### config.mk
export PLATFORM = ihp-sg13g2
export DESIGN_NAME = fifo_sync_thr
export DESIGN_NICKNAME = d
export VERILOG_FILES = /design/src/rtl/fifo_pkg.sv /design/src/rtl/fifo_wrap_ptr.sv /design/src/rtl/fifo_sync_thr.sv
export SDC_FILE = /design/constraint.sdc
export NUM_CORES = 1
export LEC_CHECK = 0
export BUFFER_PORTS_ARGS = -buffer_cell sg13g2_buf_1
export CELL_PAD_IN_SITES_DETAIL_PLACEMENT = 0
export CELL_PAD_IN_SITES_GLOBAL_PLACEMENT = 2
export CORE_ASPECT_RATIO = 1.75
export CORE_MARGIN = 20
export CORE_UTILIZATION = 49
export CTS_BUF_LIST = sg13g2_buf_4 sg13g2_buf_8 sg13g2_buf_16
export DETAILED_ROUTE_END_ITERATION = 7
export PLACE_DENSITY = 0.94
export SETUP_SLACK_MARGIN = 0.3
export SYNTH_ARGS = -nofsm -noshare
export SYNTH_HDL_FRONTEND = slang
export SYNTH_SLANG_ARGS = --single-unit
### constraint.sdc
create_clock -name clk -period 2 [get_ports clk]
set_clock_uncertainty 0.15 [all_clocks]
set_input_delay 0.4 -clock clk [delete_from_list [all_inputs] [get_ports clk]]
set_output_delay 0.4 -clock clk [all_outputs]
set_load 0.05 [all_outputs]
### src/rtl/fifo_pkg.sv
// -----------------------------------------------------------------------------
// fifo_pkg
//   Shared types and constant helpers for the fifo_sync_thr FIFO.
//   - fifo_op_e   : decoded operation for one cycle (from accepted push/pull)
//   - ptr_width   : bits needed to index DEPTH entries
//   - count_width : bits needed to hold an occupancy of 0..DEPTH
//   - next_ptr    : wrapping increment for any depth (compare-and-reset)
//   - decode_op   : maps accepted push/pull to fifo_op_e
// -----------------------------------------------------------------------------
package fifo_pkg;

    typedef enum logic [1:0] {
        OP_IDLE = 2'b00,
        OP_PULL = 2'b01,
        OP_PUSH = 2'b10,
        OP_BOTH = 2'b11
    } fifo_op_e;

    function automatic int unsigned ptr_width(input int unsigned depth);
        return (depth < 2) ? 1 : $clog2(depth);
    endfunction

    function automatic int unsigned count_width(input int unsigned depth);
        return $clog2(depth + 1);
    endfunction

    // Wrap at DEPTH-1 explicitly so non-power-of-two depths work.
    function automatic int unsigned next_ptr(input int unsigned ptr,
                                             input int unsigned depth);
        return (ptr >= depth - 1) ? 32'd0 : ptr + 32'd1;
    endfunction

    function automatic fifo_op_e decode_op(input logic push_ok, input logic pull_ok);
        return fifo_op_e'({push_ok, pull_ok});
    endfunction

endpackage

### src/rtl/fifo_wrap_ptr.sv
// -----------------------------------------------------------------------------
// fifo_wrap_ptr
//   Wrapping pointer register, 0..DEPTH-1. Used for both head and tail.
// Ports
//   clk    in   1    clock
//   rst_n  in   1    asynchronous active-low reset (ptr -> 0)
//   clr    in   1    synchronous clear (ptr -> 0), has priority over inc
//   inc    in   1    advance by one, wrapping DEPTH-1 -> 0
//   ptr    out  PW   current pointer value
// -----------------------------------------------------------------------------
module fifo_wrap_ptr
    import fifo_pkg::*;
#(
    parameter int DEPTH = 32,
    localparam int PW = ptr_width(DEPTH)
) (
    input  logic          clk,
    input  logic          rst_n,
    input  logic          clr,
    input  logic          inc,
    output logic [PW-1:0] ptr
);

    // NOTE: sequential state is assigned with <= so every register samples
    // pre-edge values; blocking here would create order-dependent races.
    always_ff @(posedge clk or negedge rst_n) begin
        if (!rst_n) begin
            ptr <= '0;
        end else if (clr) begin
            ptr <= '0;
        end else if (inc) begin
            ptr <= PW'(next_ptr(32'(ptr), DEPTH));
        end
    end

endmodule

### src/rtl/fifo_sync_thr.sv
// -----------------------------------------------------------------------------
// fifo_sync_thr
//   Single-clock show-ahead FIFO of any depth >= 2 with occupancy count,
//   almost-full/almost-empty thresholds, sticky overflow/underflow flags,
//   synchronous flush and optional per-entry even parity.
//
//   Build option: define FIFO_PARITY_EN to store a parity bit per entry and
//   drive parity_err on pops; without it parity_err is constant 0.
//
// Parameters
//   WIDTH      data bits per entry
//   DEPTH      number of entries (any value >= 2)
//   AFULL_TH   almost_full  when count >= AFULL_TH
//   AEMPTY_TH  almost_empty when count <= AEMPTY_TH
// Ports
//   clk           in   1      clock
//   rst_n         in   1      asynchronous active-low reset
//   push          in   1      write request (accepted when !full)
//   datain        in   WIDTH  write data
//   pull          in   1      read request (accepted when !empty)
//   dataout       out  WIDTH  head entry, 0 while empty
//   flush         in   1      synchronous clear of contents
//   err_clr       in   1      clears overflow/underflow
//   full, empty, almost_full, almost_empty   out  1  status from count
//   count         out  CW     occupancy
//   overflow      out  1      sticky: push while full
//   underflow     out  1      sticky: pull while empty
//   parity_err    out  1      stored parity mismatch on an accepted pull
// -----------------------------------------------------------------------------
module fifo_sync_thr
    import fifo_pkg::*;
#(
    parameter int WIDTH     = 32,
    parameter int DEPTH     = 32,
    parameter int AFULL_TH  = 28,
    parameter int AEMPTY_TH = 4,
    localparam int CW = count_width(DEPTH)
) (
    input  logic             clk,
    input  logic             rst_n,
    input  logic             push,
    input  logic [WIDTH-1:0] datain,
    input  logic             pull,
    output logic [WIDTH-1:0] dataout,
    input  logic             flush,
    input  logic             err_clr,
    output logic             full,
    output logic             empty,
    output logic             almost_full,
    output logic             almost_empty,
    output logic [CW-1:0]    count,
    output logic             overflow,
    output logic             underflow,
    output logic             parity_err
);

    localparam int PW = ptr_width(DEPTH);
`ifdef FIFO_PARITY_EN
    localparam int SW = WIDTH + 1;
`else
    localparam int SW = WIDTH;
`endif

    logic [PW-1:0] head;
    logic [PW-1:0] tail;
    logic [SW-1:0] mem [DEPTH];
    logic [SW-1:0] wr_word;
    logic [SW-1:0] head_word;
    logic          push_ok;
    logic          pull_ok;
    logic          do_push;
    logic          do_pull;
    fifo_op_e      op;

    // Acceptance looks only at registered state: a same-cycle pull never
    // makes room for a push, and a same-cycle push never feeds a pull.
    assign push_ok = push && !full;
    assign pull_ok = pull && !empty;

    // flush overrides both operations for this edge.
    assign op      = flush ? OP_IDLE : decode_op(push_ok, pull_ok);
    assign do_push = (op == OP_PUSH) || (op == OP_BOTH);
    assign do_pull = (op == OP_PULL) || (op == OP_BOTH);

    fifo_wrap_ptr #(.DEPTH(DEPTH)) u_head (
        .clk   (clk),
        .rst_n (rst_n),
        .clr   (flush),
        .inc   (do_push),
        .ptr   (head)
    );

    fifo_wrap_ptr #(.DEPTH(DEPTH)) u_tail (
        .clk   (clk),
        .rst_n (rst_n),
        .clr   (flush),
        .inc   (do_pull),
        .ptr   (tail)
    );

`ifdef FIFO_PARITY_EN
    // Stored bit makes the whole entry even parity.
    assign wr_word = {^datain, datain};
`else
    assign wr_word = datain;
`endif

    // NOTE: storage has no reset; validity is tracked entirely by head/tail/
    // count, so clearing the array would only cost reset fan-out.
    always_ff @(posedge clk) begin
        if (do_push) begin
            mem[head] <= wr_word;
        end
    end

    always_ff @(posedge clk or negedge rst_n) begin
        if (!rst_n) begin
            count <= '0;
        end else if (flush) begin
            count <= '0;
        end else begin
            case (op)
                OP_PUSH: count <= count + CW'(1);
                OP_PULL: count <= count - CW'(1);
                default: count <= count;
            endcase
        end
    end

    // Sticky error flags: setting beats err_clr; flush suppresses setting.
    always_ff @(posedge clk or negedge rst_n) begin
        if (!rst_n) begin
            overflow  <= 1'b0;
            underflow <= 1'b0;
        end else begin
            if (push && full && !flush) begin
                overflow <= 1'b1;
            end else if (err_clr) begin
                overflow <= 1'b0;
            end
            if (pull && empty && !flush) begin
                underflow <= 1'b1;
            end else if (err_clr) begin
                underflow <= 1'b0;
            end
        end
    end

    assign full         = (count == CW'(DEPTH));
    assign empty        = (count == '0);
    assign almost_full  = (count >= CW'(AFULL_TH));
    assign almost_empty = (count <= CW'(AEMPTY_TH));

    assign head_word = mem[tail];

    // NOTE: every output of this block gets a default first so no path
    // leaves it unassigned, which would otherwise infer a latch.
    always_comb begin
        dataout    = '0;
        parity_err = 1'b0;
        if (!empty) begin
            dataout = head_word[WIDTH-1:0];
        end
`ifdef FIFO_PARITY_EN
        if (do_pull) begin
            parity_err = head_word[WIDTH] ^ (^head_word[WIDTH-1:0]);
        end
`endif
    end

endmodule

# ---- Yosys cells after proc, flatten, opt, wreduce, memory -nomap -nowiden
# Memories as Yosys holds them, arrays and structs flattened.
# Index checks and enable logic that the tools add are counted.
dict set report word_totals {
  rom_bits 0
  memories 1
  input_bits 38
  output_inout_bits 45
  register_bits 18
  ramBits 1024
  latchBits 0
  elab_cells 50
}
# name depth width read_ports rd_clocked_by_memory_dff write_ports line
set mem_list {}
lappend mem_list {mem 32 32 1 0 1 fifo_sync_thr.sv:66} ;# logic [SW-1:0] mem [DEPTH];
dict set report op_classes {
  muxes 15
  div_mod_pow 0
  reduce_logical 17
  eq_ne 4
  addsub 4
  magnitude_cmp 4
  bitwise_logic 0
  multipliers 0
  shifts 0
}
# op n
set op_table {}
lappend op_table {{two-way mux 32 bit} 1}
lappend op_table {{two-way mux 5 bit} 6}
lappend op_table {{case mux 6 bit (2 select lines)} 1}
lappend op_table {{adder 5 x 1 -> 5 bit (second input constant)} 2}
lappend op_table {{greater-or-equal comparator 5 bit (second input constant)} 2}
lappend op_table {{nonzero test 2 bit} 4}
lappend op_table {{adder 6 x 1 -> 6 bit (second input constant)} 1}
lappend op_table {{equality test 6 bit (second input constant)} 1}
lappend op_table {{greater-or-equal comparator 6 x 5 -> 1 bit (second input constant)} 1}
lappend op_table {{less-or-equal comparator 6 x 3 -> 1 bit (second input constant)} 1}
lappend op_table {{logical AND 1 bit} 6}
lappend op_table {{logical NOT 6 bit} 1}
lappend op_table {{two-way mux 6 bit} 1}
lappend op_table {{subtractor 6 x 1 -> 6 bit (second input constant)} 1}
lappend op_table {{two-way mux 1 bit} 5}
lappend op_table {{equality test 2 bit (second input constant)} 2}
lappend op_table {{logical NOT 1 bit} 3}
lappend op_table {{nonzero test 3 bit} 1}
lappend op_table {{equality test 2 x 1 -> 1 bit (second input constant)} 1}
lappend op_table {{logical OR 1 bit} 2}
lappend op_table {{two-way mux 2 bit} 1}

# ---- Depth between registers and ports, before layout
# Gate-level depths: netlist of the first run.
dict set report logic_depth {
  word_depth 8
  mapped_depth 12
  mapped_depth_nobuf 6
}

# ---- Cells and area by module
# A second synthesis of the first run with hierarchy kept.
dict set report unflattened {
  cells_unflattened 3134
  area_unflattened_um2 88459.1
}
# module n_inst area_each_um2 seq_area_each_um2 cells_each
set modules_own_cells {}
lappend modules_own_cells {fifo_sync_thr 1 87639.0 50556.4 3092}
lappend modules_own_cells {fifo_wrap_ptr 2 410.1 244.9 21}

# ---- Least setup slack after synthesis of the first run
# No wires, ideal clock.
dict set report synth_timing {
  path_kind {flip-flop to output port}
  startpoint {reg u_tail.ptr[0]}
  endpoint {out dataout[6]}
  n_path_buf 4
  stages_incl_launch_ff 9
  t_required_ps 1450
  t_arrival_ps 1522
  path_slack_ps -72
  cell_sequence {dfrbpq_1 buf_2 buf_2 buf_4 buf_4 mux4_1 mux2_1 nor3_1 nor3_1}
}
dict set report synth_between {
  elab_chain_cells 2
}
# element line
set synth_lines {}
lappend synth_lines {{from (decl)} fifo_wrap_ptr.sv:21} ;# output logic [PW-1:0] ptr
lappend synth_lines {{from (signal assigned)} fifo_wrap_ptr.sv:32} ;# ptr <= PW'(next_ptr(32'(ptr), DEPTH));
lappend synth_lines {{memory (32 x 32 bit)} -}
lappend synth_lines {{two-way mux 32 bit} fifo_sync_thr.sv:161} ;# if (!empty) begin
lappend synth_lines {{to (decl)} fifo_sync_thr.sv:44} ;# output logic [WIDTH-1:0] dataout,
# No other way between the ends.

# ---- Worst setup path after layout of the first run
dict set report layout_timing {
  startpoint {reg u_tail.ptr[2]}
  endpoint {out dataout[15]}
}
# Same word-level chain as after synthesis.

==> summary.md, run 1 <==
| Metric | Value |
|---|---|
| Num CTS Buffers | `180` |
| Slew Limit Fails | `0` |
| RSZ-0062 raised after global routing | `yes` |
| Fin area | `between 100000 and 150000 sq um` |
| Finished Layout Cells | `4759` |
| Root buffer cell | `buf_16` |
| # clock sinks | `1042` |
| Cells after Synth | `3083` |
| Post-Place Cell Area | `between 90000 and 100000 sq um` |
| Core footprint | `180000 sq um` |
| Die Ht | `605 microns` |
| Setup violators final | `32` |
| Run status | `finished with violations` |
| Pins over their fanout limit | `1` |
| CTS max path bufs | `4` |
| R2R Setup Slk | `40 ps` |
| Yosys top cell by area | `dfrbpq_1` |
| Die W | `around 360 microns` |
| Reg2Reg Depth | `12` |
| Global-route wire length before repair | `262 mm` |
| RR Endpoint | `mem[23][25]` |
| Post-Syn Area per Cell | `29.0 sq um` |
| Total I/O pin count | `83` |
| Number of iterations in the first detailed-routing pass | `5` |
| Arrival time of data at the critical path endpoint | `1840 ps` |
| Setup CP Type | `register to output pin` |
| Slew HR | `83.8%` |
| PD cells | `514 nW/um^2` |
| Vias in the first global route | `~31000` |
| Final net count | `4794` |
| Clk Latency, worst-skew pair | `~430 ps` |
| Dpl hpwl | `132 mm` |
| Synth top area share | `57.1%` |
| Well Taps | `0` |
| Final Core Density | `64.9%` |
| Total power | `0.0602 W` |
| CP Capture Type | `output pin` |
| Crit-path max FO | `7` |
| Synth area leaders | `dfrbpq_1 57%, mux2_1 21%, mux4_1 13%` |
| Final Hold Violating Endpoints | `0` |
| CTS tree | `done` |
| Remaining Overflow, GRT | `0` |
| DRT antenna net count | `0` |
| Placed insts | `4374` |
| Post-synth top cells | `1048 x mux2_1, 1042 x dfrbpq_1, 297 x mux4_1` |
| Routed len/inst | `40.4 microns` |
| Antenna violations before repair | `4` |
| Hold WC Path Type | `input pin to register` |
| Fmax | `418 MHz` |
| Port buffer count | `81` |
| Count leader, synth | `mux2_1` |
| Yosys reg bits | `1042` |
| RePlAce Congestion | `0.468` |
| Seq/Total Area, Yosys | `57.1%` |
| Failing checks | `fanout limit, setup timing` |
| Worst setup path end | `dataout[15]` |
| Post-Route Setup TNS | `-9810 ps` |
| Startpoint Class | `register` |
| Die Footprint | `219000 sq um` |
| Worst Max-Slew Pin Slew | `407 ps` |
| Global Route Usage Sum | `10.6%` |
| Row Count | `around 150` |
| Final Cycle Share | `120%` |
| Initial Util | `49.5%` |
| Lkg Pwr | `5140 nW` |
| Vias | `30000` |
| Area growth, synth to finish | `31.1%` |
| Mapped cell area | `between 80000 and 90000 sq um` |
| Clock Pin Slew Worst Setup and Hold Paths | `30 ps` |
| Worst EP required | `between 1000 and 1500 ps` |
| Final worst slack | `-391 ps` |
| Synth warn | `1` |
| Distinct cells, synth | `39` |
| Peak supply drop | `6540 uV` |
| # Max-Cap Violations | `0` |
| WL final | `192 mm` |
| CP Launch Point | `u_tail.ptr[2]` |
| DR vias/cell | `~6.3` |
| Main synth FF type | `dfrbpq_1` |
| Number of DRC markers in iteration 0 | `1873` |
| Share of layout cells above drive strength 1 | `15.4%` |
| Largest net degree at the start of global routing | `17` |
| H-Tree Depth | `5` |
| Start of the worst register-to-register path | `count[1]` |
| Min Clock Period, post-route | `2390 ps` |
| Residual DRC | `0` |
## state kept, by name (all words and copies together), names as in the netlist
register / cells
u_tail.ptr: 5
underflow: 1
count: 6
u_head.ptr: 5
mem: 1024
overflow: 1
## final cells by class
cell class	instances	area, sq um
clock buffers	184	8350
repair buffers	843	16800
fillers	7374	63300
diodes	1	5.44
flip-flops and latches	1042	51100
multi-input cells	1626	33200
inverters	38	285
tie cells	1025	7440
## cell usage in the layout (no fill, tap or decap), types with 14 or more instances in the layout
cell	count
buf_4	31
mux4_1	297
buf_2	57
nand3_1	16
buf_16	382
o21ai_1	34
nor2_1	26
inv_2	27
nand2b_1	20
a22oi_1	29
nor2_2	20
nand2_1	24
tiehi	1024
buf_1	378
nand2_2	14
buf_8	169
mux2_1	1047
a21oi_1	28
dfrbpq_1	1033
## power by group
| group | total, W | switching [W] | internal (W) |
|---|---|---|---|
| clock network | 0.0200 | 0.00661 | 0.0134 |
| registers | 0.0298 | 0.000358 | 0.0295 |
| logic | 0.0103 | 0.00427 | 0.00608 |
| total | 0.0602 | 0.0112 | 0.0490 |
## what timing repair did
| item | CTS | global route |
|---|---|---|
| setup buffers | 42 | 148 |
| hold buffers | 9 | 1 |
| pin swaps | 40 | 30 |
| cloned | 0 | 0 |
| resized for setup | 274 | 344 |
| endpoints found under the setup margin | 1040 | 1031 |
| hold endpoints to repair | 14 | 2 |
## critical path: stages (launching register included)
cell and delay [ps]:
dfrbpq_2 230, buf_16 110, buf_1 150, mux4_1 260, mux2_1 130, nor2_1 80, a21oi_1 60, a22oi_1 230
inv_2 70, buf_8 100
## cell families (layout without fill, tap and decap cells)
group,count (synthesis),after routing,synth area share (%)
and+or+nand+nor,169,169,1.70
muxes,1345,1345,34.0
AOI/OAI and AO/OA,100,100,1.09
DFF,1042,1042,57.1
other,2,1026,0.0163
buffers and inverters,413,1065,5.89
xor gates and xnor gates,12,12,0.195
## metal layers
metal	wire length, microns	vias up	track usage (%)	part of all wire [%]
Metal2	111000	14500	28.1	58
Metal4	7230	8	0.159	3.8
Metal1	-	14800	-	-
Metal3	74300	685	15.5	39
Metal5	53	-	0	0.028
## worst min path at each step
stage,start,end,slack (ps),depth (start not counted)
6_report,datain[19],mem[22][19],110,2
3_3_place_gp,underflow,underflow,130,2
2_1_floorplan,mem[23][2],mem[23][2],150,1
5_1_grt,datain[21],mem[2][21],-10,2
3_5_place_dp,underflow,underflow,130,2
4_1_cts,datain[16],mem[27][16],2,2
## metrics by stage
step,setup slack (ps),hold slack (ps)
floorplan,177,149
global placement,-124,128
detailed placement,-64.1,128
CTS,-490,1.86
global route,-631,-13.2
finish,-391,106
Note: power is estimated with default switching activity, not from simulation.
==> inputs of run 2 (changes only) <==
- ABC_AREA: not set -> 1
- CORE_UTILIZATION: 49 -> 43
==> run 2 against run 1 <==
  * Highest routed layer unchanged
  * The flow still finishes with violations (fanout limit, setup timing)
  * Synthesized area increased by 0.86%
  * Via count is 58% higher
  * First-iteration DRC count rose by 120%
  * Synthesized cell count increased by 73%
==> summary.md, run 2 <==
| Metric | Value |
|---|---|
| Commonest non-fill, non-tap cells in the layout | `1215 x o21ai_1, 1032 x dfrbpq_1, 1024 x tiehi (was 1047 x mux2_1, 1033 x dfrbpq_1, 1024 x tiehi)` |
| Final worst slack | `-682 ps (was -391 ps)` |
| Reg2Reg Depth | `23 (was 12)` |
| Total I/O pin count | `83 (unchanged)` |
| Post-synth top cells | `1215 x o21ai_1, 1184 x nand2_1, 1042 x dfrbpq_1 (was 1048 x mux2_1, 1042 x dfrbpq_1, 297 x mux4_1)` |
| Area growth, synth to finish | `43.8% (was 31.1%)` |
| CP Capture Type | `output pin (unchanged)` |
| Dpl hpwl | `180 mm (was 132 mm)` |
| Global Route Usage Sum | `12.3% (was 10.6%)` |
| Largest net degree at the start of global routing | `17 (unchanged)` |
| Finished Layout Cells | `7389 (was 4759)` |
| Clk Latency, worst-skew pair | `430 ps (about the same)` |
| Num CTS Buffers | `180 (unchanged)` |
| Post-Syn Area per Cell | `16.8 sq um (was 29.0 sq um)` |
| CTS max path bufs | `4 (unchanged)` |
| H-Tree Depth | `5 (unchanged)` |
| Run status | `finished with violations (unchanged)` |
| Core footprint | `208000 sq um (was 180000 sq um)` |
| # Max-Cap Violations | `0 (unchanged)` |
| Global-route wire length before repair | `345 mm (was 262 mm)` |
| Synth warn | `1 (unchanged)` |
| Placed insts | `6917 (was 4374)` |
| Synth area leaders | `dfrbpq_1 57%, o21ai_1 12%, nand2_1 9.5% (was dfrbpq_1 57%, mux2_1 21%, mux4_1 13%)` |
| Peak supply drop | `30500 uV (was 6540 uV)` |
| Most common cell after layout, fill and taps aside | `o21ai_1 (was mux2_1)` |
| RR Endpoint | `u_head.ptr[1] (was mem[23][25])` |
| Startpoint Class | `register (unchanged)` |
| Setup violators final | `180 (was 32)` |
| Final net count | `7425 (was 4794)` |
| DRT antenna net count | `0 (unchanged)` |
| RePlAce Congestion | `0.480 (was 0.468)` |
| Worst Max-Slew Pin Slew | `560 ps (was 407 ps)` |
| Final Hold Violating Endpoints | `0 (unchanged)` |
| Seq/Total Area, Yosys | `56.7% (was 57.1%)` |
| Start of the worst register-to-register path | `count[4] (was count[1])` |
| Top reg by flops | `mem (unchanged)` |
| Lkg Pwr | `6130 nW (was 5140 nW)` |
| Initial Util | `43.4% (was 49.5%)` |
| Fin area | `130000 sq um (was 117000 sq um)` |
| Min Clock Period, post-route | `2680 ps (was 2390 ps)` |
| Largest register FFs | `1024 (unchanged)` |
| Yosys reg bits | `1042 (unchanged)` |
| Remaining Overflow, GRT | `0 (unchanged)` |
| Vias in the first global route | `42900 (was 31000)` |
| CTS tree | `done (unchanged)` |
| RSZ-0062 raised after global routing | `yes (unchanged)` |
| Cells after Synth | `5348 (was 3083)` |
| Count leader, synth | `o21ai_1 (was mux2_1)` |
| Fmax | `373 MHz (was 418 MHz)` |
| Die Footprint | `249000 sq um (was 219000 sq um)` |
| Synth top area share | `56.7% (was 57.1%)` |
| Number of DRC markers in iteration 0 | `4211 (was 1873)` |
| Slew Limit Fails | `0 (unchanged)` |
| WL final | `265 mm (was 192 mm)` |
| Slowest-stage cell, CP | `dfrbpq_2 (was mux4_1)` |
| Post-Place Cell Area | `104000 sq um (was 99800 sq um)` |
| PD cells | `493 nW/um^2 (was 514 nW/um^2)` |
| Well Taps | `0 (unchanged)` |
| Arrival time of data at the critical path endpoint | `2130 ps (was 1840 ps)` |
| Mapped cell area | `90100 sq um (was 89300 sq um)` |
| Main synth FF type | `dfrbpq_1 (unchanged)` |
| Root buffer cell | `buf_16 (unchanged)` |
| ANT cells | `0 (was 1)` |
| Die W | `386 microns (was 363 microns)` |
| Crit-path max FO | `7 (unchanged)` |
| WHS Endpoint | `mem[1][21] (was mem[22][19])` |
| Failing checks | `fanout limit, setup timing (unchanged)` |
| Worst-path cell chain | `buf_16 -> buf_1 -> buf_1 -> a21oi_1 -> o21ai_1 -> nand3_1 -> nand3_1 -> a21oi_1 -> nor3_2 -> buf_8 -> buf_16 (was buf_16 -> buf_1 -> mux4_1 -> mux2_1 -> nor2_1 -> a21oi_1 -> a22oi_1 -> inv_2 -> buf_8)` |
| Slew HR | `77.7% (was 83.8%)` |
| Vias | `47500 (was 30000)` |
| Die Ht | `646 microns (was 605 microns)` |
| Number of iterations in the first detailed-routing pass | `5 (unchanged)` |
| Clock Pin Slew Worst Setup and Hold Paths | `30 ps (about the same)` |
| Fill count | `9694 (was 7374)` |
| # clock sinks | `1042 (unchanged)` |
| Slowest stage delay, CP | `210 ps (was 260 ps)` |
| Port buffer count | `81 (unchanged)` |
| Final Cycle Share | `134% (was 120%)` |
| Antenna violations before repair | `0 (was 4)` |
| Hold-critical path depth | `3 (was 2)` |
| DR vias/cell | `6.43 (was 6.30)` |
| Hold WC Path Type | `input pin to register (unchanged)` |
| Hold Crit Start | `datain[21] (was datain[19])` |
| Routed len/inst | `35.9 microns (was 40.4 microns)` |
| Distinct cells, synth | `35 (was 39)` |
| Share of layout cells above drive strength 1 | `19.0% (was 15.4%)` |
| Yosys top cell by area | `dfrbpq_1 (unchanged)` |
| Worst EP required | `1450 ps (about the same)` |
| R2R Setup Slk | `-130 ps (was 40 ps)` |
| Pins over their fanout limit | `1 (unchanged)` |
| Residual DRC | `0 (unchanged)` |
| Top flop regs | `mem: 1024 flops, count: 6 flops (unchanged)` |
| Row Count | `159 (was 148)` |
| Setup CP Type | `register to output pin (unchanged)` |
-- run 2: cell types whose count changed after synthesis, sizes merged, moves of 62 or more --
cell / delta
nand3: +267
a21o: +62
inv: +117
a21oi: +279
a22oi: +65
o21ai: +1181
a221oi: +68
nand2: +1156
buf: +156
mux2: -1033
mux4: -297
nand2b: +157
-- run 2: final cells by class --
| type | count | area [sq um] | share of cell area [%] |
|---|---|---|---|
| inverter | 155 | 943 | 0.728 |
| tie | 1025 | 7440 | 5.74 |
| timing repair buffer | 1365 | 29000 | 22.4 |
| clock buffer | 184 | 8350 | 6.44 |
| multi-input combinational | 3618 | 32800 | 25.3 |
| sequential | 1042 | 51100 | 39.4 |
-- run 2: cells by family after synthesis --
| kind of cell | Yosys count | share of synthesized area [%] |
|---|---|---|
| AOI/OAI and AO/OA | 1755 | 18.5 |
| muxes | 15 | 0.302 |
| DFF | 1042 | 56.7 |
| xor gates and xnor gates | 3 | 0.0483 |
| buffers and inverters | 686 | 8.19 |
| and+or+nand+nor | 1845 | 16.2 |
| other | 2 | 0.0161 |
-- run 2: per-stage QoR --
| stage | setup slack (ps) | power (W) | utilization, % | hold WS [ps] | TNS [ps] |
|---|---|---|---|---|---|
| after floorplan | 39.1 | 0.0363 | - | 115 | 0 |
| after global placement | -390 | 0.0412 | 50.0 | 124 | -6420 |
| after detailed placement | -426 | 0.0413 | 50.0 | 129 | -12090 |
| after CTS | -667 | 0.0627 | 56.4 | 26.8 | -18670 |
| after global routing | -819 | 0.0655 | 62.4 | 31.7 | -102150 |
| final | -682 | 0.0639 | 62.4 | 115 | -20580 |
-- run 2: report_power, final --
part           internal [W]  switching (W)  total [W]
registers            0.0299       0.000491     0.0304
clock network        0.0134        0.00689     0.0203
logic               0.00612        0.00711     0.0132
-- run 2: critical path: cells and delay by family (launching register included) --
kind / cells / cell delay, ps
AND/OR/NAND/NOR: 3 / 460
flip-flops: 1 / 210
buffers and inverters: 5 / 720
AO/OA/AOI/OAI: 3 / 330
-- run 2: worst max-delay path by stage --
stage | cells past startpoint | from | end
final | 11 | u_tail.ptr[2] | dataout[7]
after detailed placement | 14 | u_tail.ptr[0] | dataout[7]
after global placement | 11 | u_tail.ptr[2] | dataout[16]
after global routing | 14 | u_tail.ptr[0] | dataout[15]
after floorplan | 9 | u_tail.ptr[0] | dataout[10]
after CTS | 13 | u_tail.ptr[0] | dataout[7]
-- run 2: what timing repair did --
| action | 4_1_cts | 5_1_grt |
|---|---|---|
| pin swaps | 87 | 124 |
| resized for setup | 456 | 1011 |
| endpoints found under the hold margin | 2 | 0 |
| setup buffers | 97 | 188 |
| endpoints found under the setup margin | 803 | 1069 |
| hold buffers | 3 | 0 |
-- run 2: metal layers --
layer	vias to the layer above	part of all wire [%]	GRT usage, %	wire length, microns
Metal5	-	0.097	0	258
Metal4	36	11	0.879	30100
Metal3	2758	37	17.5	99100
Metal2	22600	51	32.1	136000
Metal1	22100	-	-	-
